`config.mk`:
```
export PLATFORM = ihp-sg13g2
export DESIGN_NAME = operand_fetch
export DESIGN_NICKNAME = d
export VERILOG_FILES = /design/src/rtl/operand_fetch_pkg.sv /design/src/rtl/operand_fetch_reg_file.sv /design/src/rtl/operand_fetch.sv
export SDC_FILE = /design/constraint.sdc
export NUM_CORES = 1
export LEC_CHECK = 0
export ABC_AREA = 1
export BUFFER_PORTS_ARGS = -buffer_cell sg13g2_buf_4
export CAP_MARGIN = 20
export CORE_MARGIN = 24
export CORE_UTILIZATION = 45
export CTS_BUF_LIST = sg13g2_buf_16
export DETAILED_ROUTE_END_ITERATION = 10
export PLACE_DENSITY = 0.71
export SETUP_SLACK_MARGIN = 0.05
export SLEW_MARGIN = 20
export SYNTH_ARGS = -nofsm -noshare
export SYNTH_HDL_FRONTEND = slang
export SYNTH_SLANG_ARGS = --single-unit
```
`constraint.sdc`:
```
create_clock -name clk -period 1.41 [get_ports clk]
set_input_delay 0.141 -clock clk [delete_from_list [all_inputs] [get_ports clk]]
set_output_delay 0.141 -clock clk [all_outputs]
set_load 0.05 [all_outputs]
```
`src/rtl/operand_fetch_pkg.sv`:
```
// Shared definitions for the operand fetch stage: widths, opcode codes, FSM states
// and the helper that says which opcodes produce a register result.
package operand_fetch_pkg;

  localparam int OF_DATA_WIDTH = 16;
  localparam int OF_NUM_REGS   = 16;
  localparam int OF_REG_ADDR_W = 4;

  localparam logic [3:0] OP_ADD  = 4'd0;
  localparam logic [3:0] OP_SUB  = 4'd1;
  localparam logic [3:0] OP_MUL  = 4'd2;
  localparam logic [3:0] OP_CMP  = 4'd3;
  localparam logic [3:0] OP_ADDI = 4'd4;

  typedef enum logic [1:0] {
    ST_IDLE  = 2'd0,
    ST_CHECK = 2'd1,
    ST_ISSUE = 2'd2
  } fetch_state_e;

  // CMP only drives the ALU flag, and unknown opcodes must leave the scoreboard alone
  function automatic logic writes_rd(input logic [3:0] op);
    logic result;
    case (op)
      OP_ADD, OP_SUB, OP_MUL, OP_ADDI: result = 1'b1;
      default:                         result = 1'b0;
    endcase
    return result;
  endfunction

endpackage

```
`src/rtl/operand_fetch_reg_file.sv`:
```
// Architectural register file: two asynchronous read ports, one synchronous write port.
// Register 0 always reads zero and ignores writes.
module operand_fetch_reg_file
  import operand_fetch_pkg::*;
#(
  parameter int DATA_WIDTH = OF_DATA_WIDTH,
  parameter int NUM_REGS   = OF_NUM_REGS,
  parameter int REG_ADDR_W = OF_REG_ADDR_W
) (
  input  logic                  clk,
  input  logic                  rst_n,
  input  logic                  we,
  input  logic [REG_ADDR_W-1:0] waddr,
  input  logic [DATA_WIDTH-1:0] wdata,
  input  logic [REG_ADDR_W-1:0] raddr_a,
  input  logic [REG_ADDR_W-1:0] raddr_b,
  output logic [DATA_WIDTH-1:0] rdata_a,
  output logic [DATA_WIDTH-1:0] rdata_b
);

  logic [DATA_WIDTH-1:0] mem [NUM_REGS];

  always_ff @(posedge clk) begin
    if (!rst_n) begin
      for (int i = 0; i < NUM_REGS; i++) begin
        mem[i] <= '0;
      end
    end else if (we && (waddr != '0)) begin
      mem[waddr] <= wdata;
    end
  end

  assign rdata_a = (raddr_a == '0) ? '0 : mem[raddr_a];
  assign rdata_b = (raddr_b == '0) ? '0 : mem[raddr_b];

endmodule

```
`src/rtl/operand_fetch.sv`:
```
// Issue stage ahead of the ALU: buffers one instruction, stalls on RAW/WAW via a scoreboard,
// then presents registered operands. Define OPERAND_BYPASS_EN to forward a matching writeback in CHECK.
module operand_fetch
  import operand_fetch_pkg::*;
#(
  parameter int DATA_WIDTH = OF_DATA_WIDTH,
  parameter int NUM_REGS   = OF_NUM_REGS,
  parameter int REG_ADDR_W = OF_REG_ADDR_W
) (
  input  logic                  clk,
  input  logic                  rst_n,
  input  logic                  in_valid,
  output logic                  in_ready,
  input  logic [3:0]            in_opcode,
  input  logic [REG_ADDR_W-1:0] in_rd,
  input  logic [REG_ADDR_W-1:0] in_rs,
  input  logic [REG_ADDR_W-1:0] in_rt,
  input  logic [DATA_WIDTH-1:0] in_imm,
  output logic                  out_valid,
  input  logic                  out_ready,
  output logic [3:0]            out_opcode,
  output logic [DATA_WIDTH-1:0] out_operand_a,
  output logic [DATA_WIDTH-1:0] out_operand_b,
  output logic [REG_ADDR_W-1:0] out_rd,
  input  logic                  wb_en,
  input  logic [REG_ADDR_W-1:0] wb_rd,
  input  logic [DATA_WIDTH-1:0] wb_data
);

  fetch_state_e state_q, state_d;

  logic [3:0]            op_q;
  logic [REG_ADDR_W-1:0] rd_q, rs_q, rt_q;
  logic [DATA_WIDTH-1:0] imm_q;
  logic [NUM_REGS-1:0]   pending_q, pending_d;

  logic [DATA_WIDTH-1:0] rdata_a, rdata_b;
  logic [DATA_WIDTH-1:0] operand_a_d, operand_b_d;
  logic                  src_a_hazard, src_b_hazard, dst_hazard, hazard;
  logic                  accept, issue_load, retire;

  operand_fetch_reg_file #(
    .DATA_WIDTH(DATA_WIDTH),
    .NUM_REGS  (NUM_REGS),
    .REG_ADDR_W(REG_ADDR_W)
  ) u_reg_file (
    .clk    (clk),
    .rst_n  (rst_n),
    .we     (wb_en),
    .waddr  (wb_rd),
    .wdata  (wb_data),
    .raddr_a(rs_q),
    .raddr_b(rt_q),
    .rdata_a(rdata_a),
    .rdata_b(rdata_b)
  );

  assign in_ready   = rst_n && (state_q == ST_IDLE);
  assign out_valid  = (state_q == ST_ISSUE);
  assign accept     = in_valid && in_ready;
  assign issue_load = (state_q == ST_CHECK) && !hazard;
  assign retire     = out_valid && out_ready;

  // Hazard detection and operand selection for the held instruction
  always_comb begin
    src_a_hazard = (rs_q != '0) && pending_q[rs_q];
    src_b_hazard = (op_q != OP_ADDI) && (rt_q != '0) && pending_q[rt_q];
    dst_hazard   = writes_rd(op_q) && (rd_q != '0) && pending_q[rd_q];
    operand_a_d  = rdata_a;
    operand_b_d  = (op_q == OP_ADDI) ? imm_q : rdata_b;
`ifdef OPERAND_BYPASS_EN
    if (src_a_hazard && wb_en && (wb_rd == rs_q)) begin
      src_a_hazard = 1'b0;
      operand_a_d  = wb_data;
    end
    if (src_b_hazard && wb_en && (wb_rd == rt_q)) begin
      src_b_hazard = 1'b0;
      operand_b_d  = wb_data;
    end
`else
`endif
    hazard = src_a_hazard || src_b_hazard || dst_hazard;
  end

  always_comb begin
    state_d = state_q;
    case (state_q)
      ST_IDLE:  if (in_valid) state_d = ST_CHECK;
      ST_CHECK: if (!hazard) state_d = ST_ISSUE;
      ST_ISSUE: if (out_ready) state_d = ST_IDLE;
      default:  state_d = ST_IDLE;
    endcase
  end

  // Set on retire is applied after the writeback clear so it wins on the same index
  always_comb begin
    pending_d = pending_q;
    if (wb_en && (wb_rd != '0)) pending_d[wb_rd] = 1'b0;
    if (retire && writes_rd(out_opcode) && (out_rd != '0)) pending_d[out_rd] = 1'b1;
    pending_d[0] = 1'b0;
  end

  always_ff @(posedge clk) begin
    if (!rst_n) begin
      state_q   <= ST_IDLE;
      pending_q <= '0;
    end else begin
      state_q   <= state_d;
      pending_q <= pending_d;
    end
  end

  always_ff @(posedge clk) begin
    if (!rst_n) begin
      op_q          <= '0;
      rd_q          <= '0;
      rs_q          <= '0;
      rt_q          <= '0;
      imm_q         <= '0;
      out_opcode    <= '0;
      out_operand_a <= '0;
      out_operand_b <= '0;
      out_rd        <= '0;
    end else begin
      if (accept) begin
        op_q  <= in_opcode;
        rd_q  <= in_rd;
        rs_q  <= in_rs;
        rt_q  <= in_rt;
        imm_q <= in_imm;
      end
      if (issue_load) begin
        out_opcode    <= op_q;
        out_operand_a <= operand_a_d;
        out_operand_b <= operand_b_d;
        out_rd        <= rd_q;
      end
    end
  end

endmodule

```
`ihp-sg13g2_excerpts/config.mk`:
```
# Some lines of ihp-sg13g2/config.mk
# A value set with ?= is a default, which the design's own settings replace.
export DONT_USE_CELLS += \
sg13g2_lgcp_1 \
sg13g2_sighold \
sg13g2_slgcp_1 \
sg13g2_dfrbp_2
export IO_PLACER_V ?= Metal2
export IO_PLACER_H ?= Metal3
export CORE_MARGIN ?= 17.5
export PLACE_DENSITY ?= 0.65
export MIN_ROUTING_LAYER    ?= Metal2
export MAX_ROUTING_LAYER    ?= Metal5
```
`ihp-sg13g2_excerpts/tech.lef`:
```
# Some lines of ihp-sg13g2/lef/sg13g2_tech.lef
LAYER Metal1
  TYPE ROUTING ;
  DIRECTION HORIZONTAL ;
  PITCH 0.42 ;
  WIDTH 0.16 ;
END Metal1
LAYER Metal2
  TYPE ROUTING ;
  DIRECTION VERTICAL ;
  PITCH 0.48 ;
  WIDTH 0.20 ;
END Metal2
LAYER Metal3
  TYPE ROUTING ;
  DIRECTION HORIZONTAL ;
  PITCH 0.42 ;
  WIDTH 0.20 ;
END Metal3
LAYER Metal4
  TYPE ROUTING ;
  DIRECTION VERTICAL ;
  PITCH 0.48 ;
  WIDTH 0.20 ;
END Metal4
LAYER Metal5
  TYPE ROUTING ;
  DIRECTION HORIZONTAL ;
  PITCH 0.42 ;
  WIDTH 0.20 ;
END Metal5
# Some lines of ihp-sg13g2/lef/sg13g2_stdcell.lef
SITE CoreSite
  CLASS CORE ;
  SIZE 0.48 BY 3.78 ;
END CoreSite
```
`ihp-sg13g2_excerpts/setRC.tcl`:
```
# Some lines of ihp-sg13g2/setRC.tcl
# Resistance in kohm and capacitance in pF, per um of wire. Final timing uses extracted values instead.
set_layer_rc -layer Metal2 -resistance 2.53519E-03 -capacitance 1.69121E-04
set_layer_rc -layer Metal3 -resistance 1.54329E-03 -capacitance 1.82832E-04
set_layer_rc -layer Metal4 -resistance 6.31424E-04 -capacitance 1.66454E-04
set_layer_rc -layer Metal5 -resistance 6.84051E-04 -capacitance 8.57431E-05
set_wire_rc -signal -resistance 2.07259E-03 -capacitance 1.73072E-04
set_wire_rc -clock -resistance 2.48603E-03 -capacitance 1.44812E-04
```
`ihp-sg13g2_excerpts/cells.lib`:
```
/* Excerpt of the cell library that the flow read, with its values unchanged. Cells: for some kinds
   of gate, the type with the most instances after synthesis of the first run. It also covers part
   of the worst setup path after layout of the first run. Some of that path's arcs have their delay
   table, in full. Everything else is left out. */
/* ihp-sg13g2/lib/sg13g2_stdcell_typ_1p20V_25C.lib */
library (sg13g2_stdcell_typ_1p20V_25C) {
  delay_model : table_lookup;
  capacitive_load_unit (1,pf);
  leakage_power_unit : "1pW";
  time_unit : "1ns";
  voltage_unit : "1V";
  input_threshold_pct_fall : 50;
  input_threshold_pct_rise : 50;
  nom_temperature : 25;
  nom_voltage : 1.2;
  output_threshold_pct_fall : 50;
  output_threshold_pct_rise : 50;
  slew_lower_threshold_pct_fall : 20;
  slew_lower_threshold_pct_rise : 20;
  slew_upper_threshold_pct_fall : 80;
  slew_upper_threshold_pct_rise : 80;
  operating_conditions (sg13g2_stdcell_typ_1p20V_25C) {
    process : 1;
    temperature : 25;
    voltage : 1.2;
  }
  lu_table_template (TIMING_DELAY_7x7ds1) {
    variable_1 : input_net_transition;
    variable_2 : total_output_net_capacitance;
  }
  cell (sg13g2_a21oi_1) {
    area : 9.072;
    cell_leakage_power : 114.477;
    pin (Y) {
      direction : "output";
      function : "!((A1*A2)+B1)";
      max_capacitance : 0.3;
    }
    pin (A1) {
      direction : "input";
      capacitance : 0.00301392;
    }
    pin (A2) {
      direction : "input";
      capacitance : 0.00304949;
    }
    pin (B1) {
      direction : "input";
      capacitance : 0.00287829;
    }
  }
  cell (sg13g2_buf_2) {
    area : 9.072;
    pin (X) {
      direction : "output";
      function : "A";
      max_capacitance : 0.6;
      timing () {
        related_pin : "A";
        timing_sense : positive_unate;
        timing_type : combinational;
        cell_rise (TIMING_DELAY_7x7ds1) {
          index_1 ("0.0186, 0.0966, 0.174, 0.3294, 0.6408, 1.263, 2.5074");
          index_2 ("0.001, 0.0468, 0.078, 0.1296, 0.216, 0.36, 0.6");
          values ( \
            "0.0560683, 0.126202, 0.169967, 0.241918, 0.362315, 0.562233, 0.895548", \
            "0.0935084, 0.164723, 0.20844, 0.280341, 0.400506, 0.601202, 0.934418", \
            "0.117733, 0.190429, 0.234213, 0.306203, 0.42641, 0.626761, 0.960431", \
            "0.152792, 0.229717, 0.272788, 0.344359, 0.46425, 0.664215, 0.997503", \
            "0.200937, 0.287749, 0.330368, 0.401223, 0.520785, 0.719891, 1.05289", \
            "0.26609, 0.368462, 0.411913, 0.48229, 0.601108, 0.800279, 1.13212", \
            "0.354724, 0.48041, 0.528316, 0.600564, 0.719995, 0.917843, 1.24889" \
          );
        }
      }
    }
    pin (A) {
      direction : "input";
      capacitance : 0.00261926;
    }
  }
  cell (sg13g2_dfrbpq_1) {
    area : 48.9888;
    cell_leakage_power : 510.516;
    pin (Q) {
      direction : "output";
      function : "IQ";
      max_capacitance : 0.3;
    }
    pin (CLK) {
      direction : "input";
      capacitance : 0.00276968;
    }
    pin (D) {
      direction : "input";
      capacitance : 0.00141962;
    }
    pin (RESET_B) {
      direction : "input";
      capacitance : 0.00508666;
    }
    ff (IQ,IQN) {
      clear : "RESET_B'";
      clocked_on : "CLK";
      next_state : "D";
    }
  }
  cell (sg13g2_inv_1) {
    area : 5.4432;
    cell_leakage_power : 63.0032;
    pin (Y) {
      direction : "output";
      function : "!(A)";
      max_capacitance : 0.3;
    }
    pin (A) {
      direction : "input";
      capacitance : 0.00286745;
    }
  }
  cell (sg13g2_nand2_1) {
    area : 7.2576;
    cell_leakage_power : 81.2456;
    pin (Y) {
      direction : "output";
      function : "!(A*B)";
      max_capacitance : 0.3;
    }
    pin (A) {
      direction : "input";
      capacitance : 0.00288593;
    }
    pin (B) {
      direction : "input";
      capacitance : 0.00297812;
    }
  }
  cell (sg13g2_nand3_1) {
    area : 9.072;
    pin (Y) {
      direction : "output";
      function : "!(A*B*C)";
      max_capacitance : 0.3;
      timing () {
        related_pin : "A";
        timing_sense : negative_unate;
        timing_type : combinational;
        cell_rise (TIMING_DELAY_7x7ds1) {
          index_1 ("0.0186, 0.0966, 0.174, 0.3294, 0.6408, 1.263, 2.5074");
          index_2 ("0.001, 0.0234, 0.039, 0.0648, 0.108, 0.18, 0.3");
          values ( \
            "0.0256186, 0.0893872, 0.132626, 0.204086, 0.323584, 0.523091, 0.854981", \
            "0.0492942, 0.132368, 0.176997, 0.248766, 0.368561, 0.568178, 0.900278", \
            "0.0610425, 0.166523, 0.216295, 0.290763, 0.410918, 0.610094, 0.942383", \
            "0.0764684, 0.219743, 0.282208, 0.3685, 0.496372, 0.6983, 1.03041", \
            "0.093772, 0.296743, 0.380926, 0.493789, 0.64748, 0.868578, 1.20932", \
            "0.109851, 0.394886, 0.516224, 0.669968, 0.874703, 1.14801, 1.53438", \
            "0.116703, 0.512206, 0.685813, 0.909425, 1.19502, 1.56868, 2.06045" \
          );
        }
      }
    }
    pin (A) {
      direction : "input";
      capacitance : 0.00287977;
    }
    pin (B) {
      direction : "input";
      capacitance : 0.00300949;
    }
    pin (C) {
      direction : "input";
      capacitance : 0.00297917;
    }
  }
  cell (sg13g2_o21ai_1) {
    area : 9.072;
    cell_leakage_power : 126.64;
    pin (Y) {
      direction : "output";
      function : "!((A1+A2)*B1)";
      max_capacitance : 0.3;
    }
    pin (A1) {
      direction : "input";
      capacitance : 0.00337155;
    }
    pin (A2) {
      direction : "input";
      capacitance : 0.0033406;
    }
    pin (B1) {
      direction : "input";
      capacitance : 0.00320963;
    }
  }
}
```
=== Cells and area after synthesis of the first run, for the excerpt's cell types ===
{| class="wikitable"
|+ Instances and area
! cell type !! count !! area (um^2)
|-
| nand2_1 || 589 || 4274.7
|-
| o21ai_1 || 425 || 3855.6
|-
| dfrbpq_1 || 337 || 16509.2
|-
| inv_1 || 309 || 1681.9
|-
| nand3_1 || 308 || 2794.2
|-
| a21oi_1 || 217 || 1968.6
|-
| buf_2 || 119 || 1079.6
|-
| other types (21) || 377 || 4452.1
|-
| all cells || 2681 || 36616.0
|}

=== Cell delays on the worst setup path of the routed design of the first run ===
Loads are pin plus wire capacitance. Wire resistance can move a delay away from a plain table lookup.

* Path kind: reg-to-reg
* Clock arrival at the launching flip-flop: 0.2783 ns

{| class="wikitable"
|+ Arc by arc
! cell type !! pins !! edge in and out !! wire delay to the input (ns) !! input transition (ns) !! output load (pF) !! arc delay (ns)
|-
| dfrbpq_2 || CLK to Q || rise to fall || 0.0000 || 0.0249 || 0.0287 || 0.2073
|-
| inv_2 || A to Y || fall to rise || 0.0003 || 0.0564 || 0.0273 || 0.0707
|-
| buf_2 || A to X || rise to rise || 0.0001 || 0.0673 || 0.0257 || 0.1173
|-
| buf_1 || A to X || rise to rise || 0.0006 || 0.0627 || 0.0135 || 0.1054
|-
| a21oi_1 || B1 to Y || rise to fall || 0.0002 || 0.0639 || 0.0061 || 0.0499
|-
| o21ai_1 || B1 to Y || fall to rise || 0.0001 || 0.0576 || 0.0047 || 0.0527
|-
| nand3_1 || A to Y || rise to fall || 0.0001 || 0.0836 || 0.0267 || 0.2303
|-
| nand3_1 || A to Y || fall to rise || 0.0011 || 0.2364 || 0.0043 || 0.0851
|-
| nand3_1 || A to Y || rise to fall || 0.0000 || 0.0699 || 0.0120 || 0.1310
|-
| buf_4 || A to X || fall to fall || 0.0002 || 0.1231 || 0.0125 || 0.1165
|-
| nand3_1 || C to Y || fall to rise || 0.0003 || 0.0282 || 0.0052 || 0.0474
|-
| nand2_1 || A to Y || rise to fall || 0.0001 || 0.0431 || 0.0128 || 0.0896
|-
| nor2_2 || B to Y || fall to rise || 0.0002 || 0.1006 || 0.0034 || 0.0610
|}

* Arrival time: 1.6457 ns
* Required time: 1.5698 ns
* Path slack: -0.0760 ns

==> results of run 1 <==
-- through the flow --
step	cell area (µm²)	hold WS (ns)
after global routing	46800	0.00188
after floorplan	39100	0.251
after CTS	46100	0.000437
after global placement	42400	0.283
after detailed placement	42400	0.283
final	46800	0.0577
-- repair_timing --
item,4_1_cts,5_1_grt
gates resized for setup,104,77
endpoints found under the setup margin,40,56
setup buffers,15,11
hold buffers,10,2
pin swaps,43,66
endpoints found under the hold margin,10,2
-- cell families (layout without fill, tap and decap cells) --
| logic type | after synthesis | count (layout) | synth area share (%) |
|---|---|---|---|
| AOI/OAI and AO/OA | 672 | 672 | 17.0 |
| and+or+nand+nor | 1103 | 1103 | 24.9 |
| other | 1 | 337 | 0.0198 |
| DFF | 337 | 337 | 45.1 |
| buffers and inverters | 568 | 925 | 13.0 |
-- layer usage --
| metal | GRT usage [%] | wire [µm] |
|---|---|---|
| Metal2 | 27.3 | 47300 |
| Metal3 | 18.8 | 45400 |
| Metal4 | 0.711 | 7560 |
| Metal5 | 0 | 279 |
-- cell usage in the layout, fill, tap and decap left out --
cell type      synthesis  layout
tiehi                  1     337
a22oi_1               11      11
inv_2                  4       5
buf_8                 21     104
dlygate4sd3_1          0      12
inv_4                  6       5
buf_2                119      77
dfrbpq_1             337     329
o21ai_1              425     425
a21oi_1              217     192
buf_1                 56     187
nor2_1                66      63
buf_16                 7      76
nand2b_1               1       1
nand3_1              308     308
a21oi_2               19      44
nor3_1                10       6
nand2_2               59      94
nor2b_2               22      23
nor3_2                 6      10
nor4_1                 1       1
inv_8                  4       5
dfrbpq_2               0       8
buf_4                 41     144
nand4_1                2       2
nor2b_1               12      11
inv_1                309     308
nand2_1              589     554
nor2_2                27      30
inv_16                 1       2
-- critical path, cell delays in order, from the launching register on --
cell	delay [ns]
dfrbpq_2	0.21
inv_2	0.07
buf_2	0.12
buf_1	0.11
a21oi_1	0.05
o21ai_1	0.05
nand3_1	0.23
nand3_1	0.09
nand3_1	0.13
buf_4	0.12
nand3_1	0.05
nand2_1	0.09
nor2_2	0.06
-- sequential cells by signal, indices dropped and copies added (netlist names), named ones only --
signal and flops:
out_operand_b 16, imm_q 16, out_rd 4, rs_q 4
state_q 2, rd_q 4, rt_q 4, out_opcode 4
out_operand_a 16, u_reg_file.mem 240, pending_q 15, op_q 4
-- area by class of cell --
cell class,instances,share of cell area [%]
multi-input cells,1775,33.4
tie cells,337,5.23
inverters,324,4.11
clock inverters,1,0.0116
flip-flops and latches,337,35.3
clock buffers,58,5.63
repair buffers,542,16.3
-- power breakdown --
| part | total (mW) | internal, mW | switching (mW) |
|---|---|---|---|
| Combinational | 4.75 | 2.07 | 2.68 |
| Clock | 9.04 | 5.98 | 3.06 |
| Sequential | 13.6 | 13.4 | 0.182 |
| Total | 27.4 | 21.5 | 5.92 |
-- cells in the mapped netlist --
| cell type | instances | area, µm² |
|---|---|---|
| nand2_1 | 589 | 4270 |
| o21ai_1 | 425 | 3860 |
| dfrbpq_1 | 337 | 16500 |
| inv_1 | 309 | 1680 |
| nand3_1 | 308 | 2790 |
| a21oi_1 | 217 | 1970 |
| buf_2 | 119 | 1080 |
| nor2_1 | 66 | 479 |
| nand2_2 | 59 | 642 |
| buf_1 | 56 | 406 |
| buf_4 | 41 | 595 |
| nor2_2 | 27 | 294 |
| nor2b_2 | 22 | 279 |
| buf_8 | 21 | 495 |
| a21oi_2 | 19 | 276 |
| nor2b_1 | 12 | 109 |
| a22oi_1 | 11 | 119 |
| nor3_1 | 10 | 90.7 |
| buf_16 | 7 | 318 |
| inv_4 | 6 | 65.3 |
| nor3_2 | 6 | 98.0 |
| inv_2 | 4 | 29.0 |
| inv_8 | 4 | 72.6 |
| nand4_1 | 2 | 21.8 |
| inv_16 | 1 | 34.5 |
| nand2b_1 | 1 | 9.07 |
| nor4_1 | 1 | 10.9 |
| tiehi | 1 | 7.26 |
-- worst paths after layout --
path | cells after the start | endpoint | start
min reg2reg | 2 | out_operand_b[10] | out_operand_b[10]
min | 3 | u_reg_file.mem[9][1] | wb_data[1]
max reg2reg | 12 | out_operand_a[4] | flop
max | 12 | out_operand_a[4] | flop
==> impl_metrics.csv, run 1 <==
group,metric,value,unit
run_status,status,"finished with violations",
run_status,violations,"setup timing",
cells_and_area,seq_area,16500,µm²
timing,final.min_clock_period,1.49,ns
synth,ys_seq_area_share,45.1,%
timing,drv_fanout,0,
clock_tree,clk_pin_slew,0.03,ns
place,place_hpwl,79300,µm
cells_and_area,nFillCells,4300,
clock_tree,numCtsBuffers,52,
clock_tree,cts_tree,"done",
timing,final.setup.tns,-0.479,ns
worst_hold_path,hp-class,"in -> reg",
timing,finalClockSkew,0.00904,ns
grt,antenna_found_initial,1,
routing,drt_iter0_markers,1569,
floorplanning,die_h,333,µm
synth,syn_area_per_cell,13.7,µm²
routing,drt-pass1-iter-count,8,
critical_path,arrival,1.65,ns
critical_path,required,1.57,ns
timing,slew_violations,0,
clock_tree,insertion_delay,0.28,ns
routing,antenna_left,0,
critical_path,worstSetupStartpointType,"flop",
floorplanning,core,79800,µm²
timing,slew_headroom,86.2,%
timing,setup_ws,-0.0760,ns
place,preCtsSetupSlack,-0.140,ns
cells_and_area,final_util,58.6,%
floorplanning,die_w,333,µm
timing,fmax,673,MHz
pwr,p_per_area,586,nW/µm²
cells_and_area,fin_cells,3374,
floorplanning,initial_utilization,45.9,%
critical_path,crit_path_end_kind,"flop",
clock_tree,root_buffer,"buf_16",
synth,netlist_area,36600,µm²
timing,min_period_over_period,105,%
critical_path,r2r_setup_slack,-0.08,ns
cells_and_area,area_growth,27.7,%
grt,grt_max_degree,9,
routing,routed_wl,100000,µm
cells_and_area,diodes,0,
floorplanning,rows,74,
floorplanning,taps,0,
timing,setup_violations,20,
pwr,vdd_drop_max,20500,µV
clock_tree,htreeDepth,3,
routing,wl_per_cell,29.8,µm
synth,synth-seq-cells,337,
routing,drc,0,
grt,grt_overflow_total,0,
synth,yosys_warnings,1,
grt,grt_pass1_vias,19700,
clock_tree,cts.sinks,337,
pwr,leakage,2390,nW
synth,yosysUniqueCellTypes,28,
place,port-buffer-count,98,
floorplanning,io-pin-count,99,
critical_path,crit_fanout,4,
place,place_inst,3279,
timing,hold_viol_final,0,
floorplanning,die-area,111000,µm²
routing,vias,20500,
clock_tree,cts_buffer_depth,3,
timing,rsz0062_at_grt,"true",
critical_path,crit_type,"reg -> reg",
pwr,design_power_total,27.4,mW
job,drv_cap,0,
grt,grt_usage,11.5,%
cells_and_area,nNetsFinal,3426,
place,place_congestion,0.531,
cells_and_area,multi_input_area,15600,µm²
synth,netlist_instances,2681,
routing,viasPerCell,6.08,
cells_and_area,drive_above_1_share,18.6,%
timing,tightest_slew,0.347,ns
grt,grt_first_pass_wirelength,148000,µm
No activity file was read; power rests on OpenSTA's default activity.
==> run 2, diff against run 1 <==
clock period = 1.6 ns   (was 1.41 ns; I/O delays follow)
==> run 2 against run 1 <==
Effect of this change: the flow now finishes without violations; global-route usage shrank 0.071 points; critical path depth grew 1; largest cell class unchanged; largest power group unchanged; sequential power shrank 12%; setup slack gained 0.16 ns; clock-buffer cell count is the same; register-to-register slack gained 0.16 ns; core utilization shrank 2.9 points; non-clock buffer count shrank 83; total power shrank 14%.
==> impl_metrics.csv, run 2 (same netlist as run 1, synthesis figures left out) <==
group,metric,value,unit
floorplanning,io-pin-count,99,
cells_and_area,design_area,44400,µm²
routing,drt-pass1-iter-count,5,
routing,drt_iter0_markers,1610,
routing,metal2_length,45900,µm
critical_path,required,1.76,ns
run_status,status,"completed",
pwr,vdd_drop_max,18000,µV
cells_and_area,mostFrequentLayoutCell,"nand2_1",
timing,fin_hold_ws,0.0577,ns
grt,grt_overflow_total,0,
clock_tree,clk_pin_slew,0.03,ns
timing,setup_ws,0.0876,ns
timing,rsz0062_at_grt,"true",
cells_and_area,drive_above_1_share,15.3,%
routing,drc,0,
critical_path,crit_slowest_cell,"dfrbpq_2",
clock_tree,cts_buffer_depth,3,
floorplanning,die-area,111000,µm²
timing,tightest_slew,0.441,ns
floorplanning,die_h,333,µm
clock_tree,htreeDepth,3,
grt,grt_max_degree,9,
worst_hold_path,hp-class,"in -> reg",
floorplanning,die_w,333,µm
clock_tree,cts_tree,"done",
place,preCtsSetupSlack,-0.146,ns
place,place_hpwl,79500,µm
routing,dr_wl_metal4,7840,µm
clock_tree,insertion_delay,0.28,ns
timing,fmax,661,MHz
timing,finalClockSkew,0.00511,ns
critical_path,worstSetupStartpointType,"flop",
critical_path,slowest_delay,0.21,ns
floorplanning,taps,0,
timing,slew_headroom,82.4,%
floorplanning,rows,74,
critical_path,arrival,1.67,ns
timing,hold_viol_final,0,
pwr,design_power_total,23.5,mW
grt,grt_usage,11.4,%
pwr,p_per_area,528,nW/µm²
clock_tree,cts.sinks,337,
place,port-buffer-count,98,
critical_path,cp_num_buf_inv,4,
timing,min_period_over_period,94.5,%
timing,final.min_clock_period,1.51,ns
clock_tree,cts_setup_buffers,0,
pwr,leakage,2480,nW
critical_path,crit_type,"reg -> reg",
clock_tree,root_buffer,"buf_16",
cells_and_area,final_util,55.7,%
grt,grt_first_pass_wirelength,146000,µm
cells_and_area,area_growth,21.4,%
floorplanning,initial_utilization,45.9,%
grt,antenna_found_initial,0,
routing,vias,20100,
grt,grt_pass1_vias,19400,
timing,setup_violations,0,
cells_and_area,nNetsFinal,3343,
timing,slew_violations,0,
routing,route.metal3.wl,44700,µm
floorplanning,core,79800,µm²
place,place_congestion,0.542,
place,place_area,41600,µm²
routing,wl_per_cell,30.1,µm
cells_and_area,top_register,"u_reg_file.mem",
cells_and_area,largest_reg_flops,240,
routing,antenna_left,0,
cells_and_area,diodes,0,
cells_and_area,layout_common_cells,"nand2_1, o21ai_1, tiehi",
routing,routed_wl,99200,µm
job,drv_cap,0,
critical_path,crit_chain,"inv_4, buf_8, buf_2, buf_1, a21oi_1, o21ai_1, nand3_1, nand2_1, nand2_1, a21oi_1, nand3_1, nand2_2, nor2_2",
routing,viasPerCell,6.10,
clock_tree,hold_buffers,0,
critical_path,crit_path_end_kind,"flop",
clock_tree,numCtsBuffers,52,
critical_path,crit_fanout,8,
critical_path,crit_family,"simple AND/OR/NAND/NOR gates",
timing,drv_fanout,0,
## run 2: tightest hold or removal path, delay by kind of cell
kind            cells  cell delay, ns
buf+inv             2            0.09
compound gates      1            0.05
## run 2: final timing paths
path / from / cells after the start / to / slack (ns)
worst max-delay path: flop / 13 / out_operand_b[3] / 0.09
worst min-delay path: in_imm[6] / 3 / imm_q[6] / 0.06
worst max register to register: flop / 13 / out_operand_b[3] / 0.09
worst min register to register: out_operand_a[1] / 2 / out_operand_a[1] / 0.29
## run 2: repair_timing
action | in CTS | in global routing
pin swaps | 1 | 16
endpoints found under the setup margin | 21 | 37
gates resized for setup | 7 | 45
## run 2: area by class of cell
| class | instances | area [µm²] |
|---|---|---|
| fill | 4387 | 35300 |
| sequential | 337 | 16500 |
| multi-input combinational | 1775 | 15400 |
| timing repair buffer | 459 | 5580 |
| clock buffer | 58 | 2630 |
| tie | 337 | 2450 |
| inverter | 324 | 1890 |
| clock inverter | 1 | 5.44 |
## run 2: per-layer routing
| layer | vias to the layer above | global-route usage, % | part of all wire, % |
|---|---|---|---|
| Metal3 | 1101 | 18.5 | 45 |
| Metal2 | 9136 | 26.7 | 46 |
| Metal4 | 37 | 1.10 | 7.9 |
| Metal1 | 9795 | - | - |
| Metal5 | - | 0.279 | 0.82 |
## run 2: stage by stage
step | std cells | TNS, ns
2_1_floorplan | 3017 | 0
3_3_place_gp | 3230 | 0
3_5_place_dp | 3232 | -1.11
4_1_cts | 3291 | 0
5_1_grt | 3291 | 0
6_report | 3291 | 0
## run 2: report_power, final
group / total [mW] / switching, mW / internal [mW]
Sequential: 12.0 / 0.163 / 11.8
Combinational: 3.51 / 2.20 / 1.31
Clock: 7.98 / 2.71 / 5.27
Total: 23.5 / 5.08 / 18.4
==> run 3, diff against run 2 <==
CORE_UTILIZATION = 62   (was 45)
PLACE_DENSITY = 0.91   (was 0.71)
clock period = 1.7 ns   (was 1.6 ns; I/O delays follow)
==> run 3 against run 2 <==
Effect of this change: non-clock buffer count fell by 22; worst hold slack improved by 0.0049 ns; cell area fell by 2.1%; total power fell by 6.9%; via count rose by 5.7%; fmax fell by 7.7%; first-iteration DRC count rose by 25%; largest cell class unchanged; highest routed layer unchanged.
==> impl_metrics.csv, run 3 (same netlist as run 1, synthesis figures left out) <==
group,metric,value,unit
cells_and_area,nNetsFinal,3321,
floorplanning,die-area,84700,µm²
timing,final.min_clock_period,1.64,ns
routing,metal2_length,42400,µm
routing,wl_per_cell,29.9,µm
timing,slew_headroom,81.5,%
cells_and_area,mostFrequentLayoutCell,"nand2_1",
grt,antenna_found_initial,0,
critical_path,crit_path_end_kind,"flop",
timing,fmax,610,MHz
place,place_inst,3207,
cells_and_area,fin_cells,3269,
routing,routed_wl,97600,µm
worst_hold_path,worst_hold_path.endpoint,"u_reg_file.mem[11][3]",
cells_and_area,layout_common_cells,"nand2_1, o21ai_1, tiehi",
critical_path,crit_fanout,8,
routing,drt_iter0_markers,2009,
timing,setup_ws,0.0617,ns
grt,grt_first_pass_wirelength,146000,µm
clock_tree,root_buffer,"buf_16",
timing,rsz0062_at_grt,"true",
timing,hold_viol_final,0,
floorplanning,io-pin-count,99,
timing,finalClockSkew,0.0131,ns
grt,grt_overflow_total,0,
floorplanning,taps,0,
routing,antenna_left,0,
cells_and_area,nFillCells,2358,
clock_tree,clk_pin_slew,0.02,ns
critical_path,reg2reg_depth,12,
routing,viasPerCell,6.49,
cells_and_area,top_register,"u_reg_file.mem",
critical_path,r2r_setup_slack,0.06,ns
grt,grt_pass1_vias,19800,
routing,drt-pass1-iter-count,5,
routing,route.metal3.wl,40600,µm
cells_and_area,largest_reg_flops,240,
clock_tree,cts_buffer_depth,3,
critical_path,required,1.87,ns
timing,drv_fanout,0,
grt,grt_max_degree,9,
critical_path,crit_type,"reg -> reg",
clock_tree,cts_tree,"done",
critical_path,arrival,1.80,ns
cells_and_area,drive_above_1_share,13.3,%
timing,setup_violations,0,
cells_and_area,diodes,0,
timing,slew_violations,0,
floorplanning,die_w,291,µm
worst_hold_path,min_from,"wb_data[3]",
clock_tree,cts.sinks,337,
critical_path,reg2reg_to,"out_operand_b[5]",
timing,min_period_over_period,96.4,%
clock_tree,htreeDepth,3,
routing,top_layer,"Metal5",
grt,grt_usage,14.7,%
job,drv_cap,0,
place,place_hpwl,73400,µm
routing,drc,0,
timing,tightest_slew,0.463,ns
floorplanning,initial_utilization,63.3,%
worst_hold_path,hold_depth,3,
floorplanning,rows,63,
cells_and_area,area_growth,18.8,%
floorplanning,die_h,291,µm
run_status,status,"completed",
place,place_congestion,0.562,
place,preCtsSetupSlack,-0.0944,ns
cells_and_area,design_area,43500,µm²
clock_tree,insertion_delay,0.28,ns
routing,dr_wl_metal4,13400,µm
pwr,p_per_area,503,nW/µm²
place,port-buffer-count,98,
critical_path,worstSetupStartpointType,"flop",
clock_tree,hold_buffers,0,
pwr,leakage,1230,nW
clock_tree,numCtsBuffers,52,
floorplanning,core,57800,µm²
place,place_area,40800,µm²
routing,vias,21200,
worst_hold_path,hp-class,"in -> reg",
pwr,vdd_drop_max,16100,µV
run 3: layout make-up:
cell class,instances,area (µm²),share of cell area [%]
Multi-Input combinational cell,1775,15300,35.2
Sequential cell,337,16500,38.0
Timing Repair Buffer,437,4680,10.8
Tie cell,337,2450,5.62
Clock inverter,1,5.44,0.0125
Inverter,324,1890,4.34
Clock buffer,58,2630,6.05
run 3: worst max-delay path, cell delays in order, from the launching register on:
cell and delay (ns):
dfrbpq_1 0.24, buf_4 0.17, buf_2 0.16, buf_1 0.15, nand2_1 0.08, nand3_1 0.05, a21oi_1 0.08, nand2_1 0.05
nand2_1 0.15, a21oi_1 0.18, nand3_1 0.13, nand2_2 0.05, nor2_2 0.03
run 3: per-layer routing:
layer	GRT usage [%]	up-vias
Metal5	0.280	-
Metal4	2.66	101
Metal3	22.3	1893
Metal2	35.4	9485
Metal1	-	9737
run 3: where the power goes:
group | internal [mW] | switching [mW]
Combinational | 1.08 | 2.05
Sequential | 11.1 | 0.153
Clock | 4.96 | 2.48
run 3: through the flow:
| stage | hold slack, ns | power, mW | setup TNS (ns) | util [%] |
|---|---|---|---|---|
| 3_3_place_gp | 0.280 | 14.2 | 0 | 70.5 |
| 6_report | 0.0626 | 21.9 | 0 | 75.2 |
| 2_1_floorplan | 0.269 | 13.5 | 0 | - |
| 3_5_place_dp | 0.288 | 14.3 | -1.14 | 70.5 |
| 4_1_cts | 0.0246 | 21.7 | 0 | 75.1 |
| 5_1_grt | 0.000751 | 22.3 | 0 | 75.2 |
run 3: how the worst max path moves through the flow:
stage | end | slack, ns | cells after the start
detailed placement | out_operand_a[2] | -0.09 | 11
global route | out_operand_b[15] | 0.01 | 11
CTS | out_operand_b[15] | 0.07 | 12
floorplan | flop | 0.26 | 8
global placement | out_operand_a[3] | 0.01 | 13
finish | out_operand_b[5] | 0.06 | 12
run 3: repair_timing:
action | CTS | global route
gates cloned | 0 | 0
setup endpoints to repair | 21 | 24
setup buffers | 3 | 0
gates resized for setup | 2 | 21
pin swaps | 1 | 2
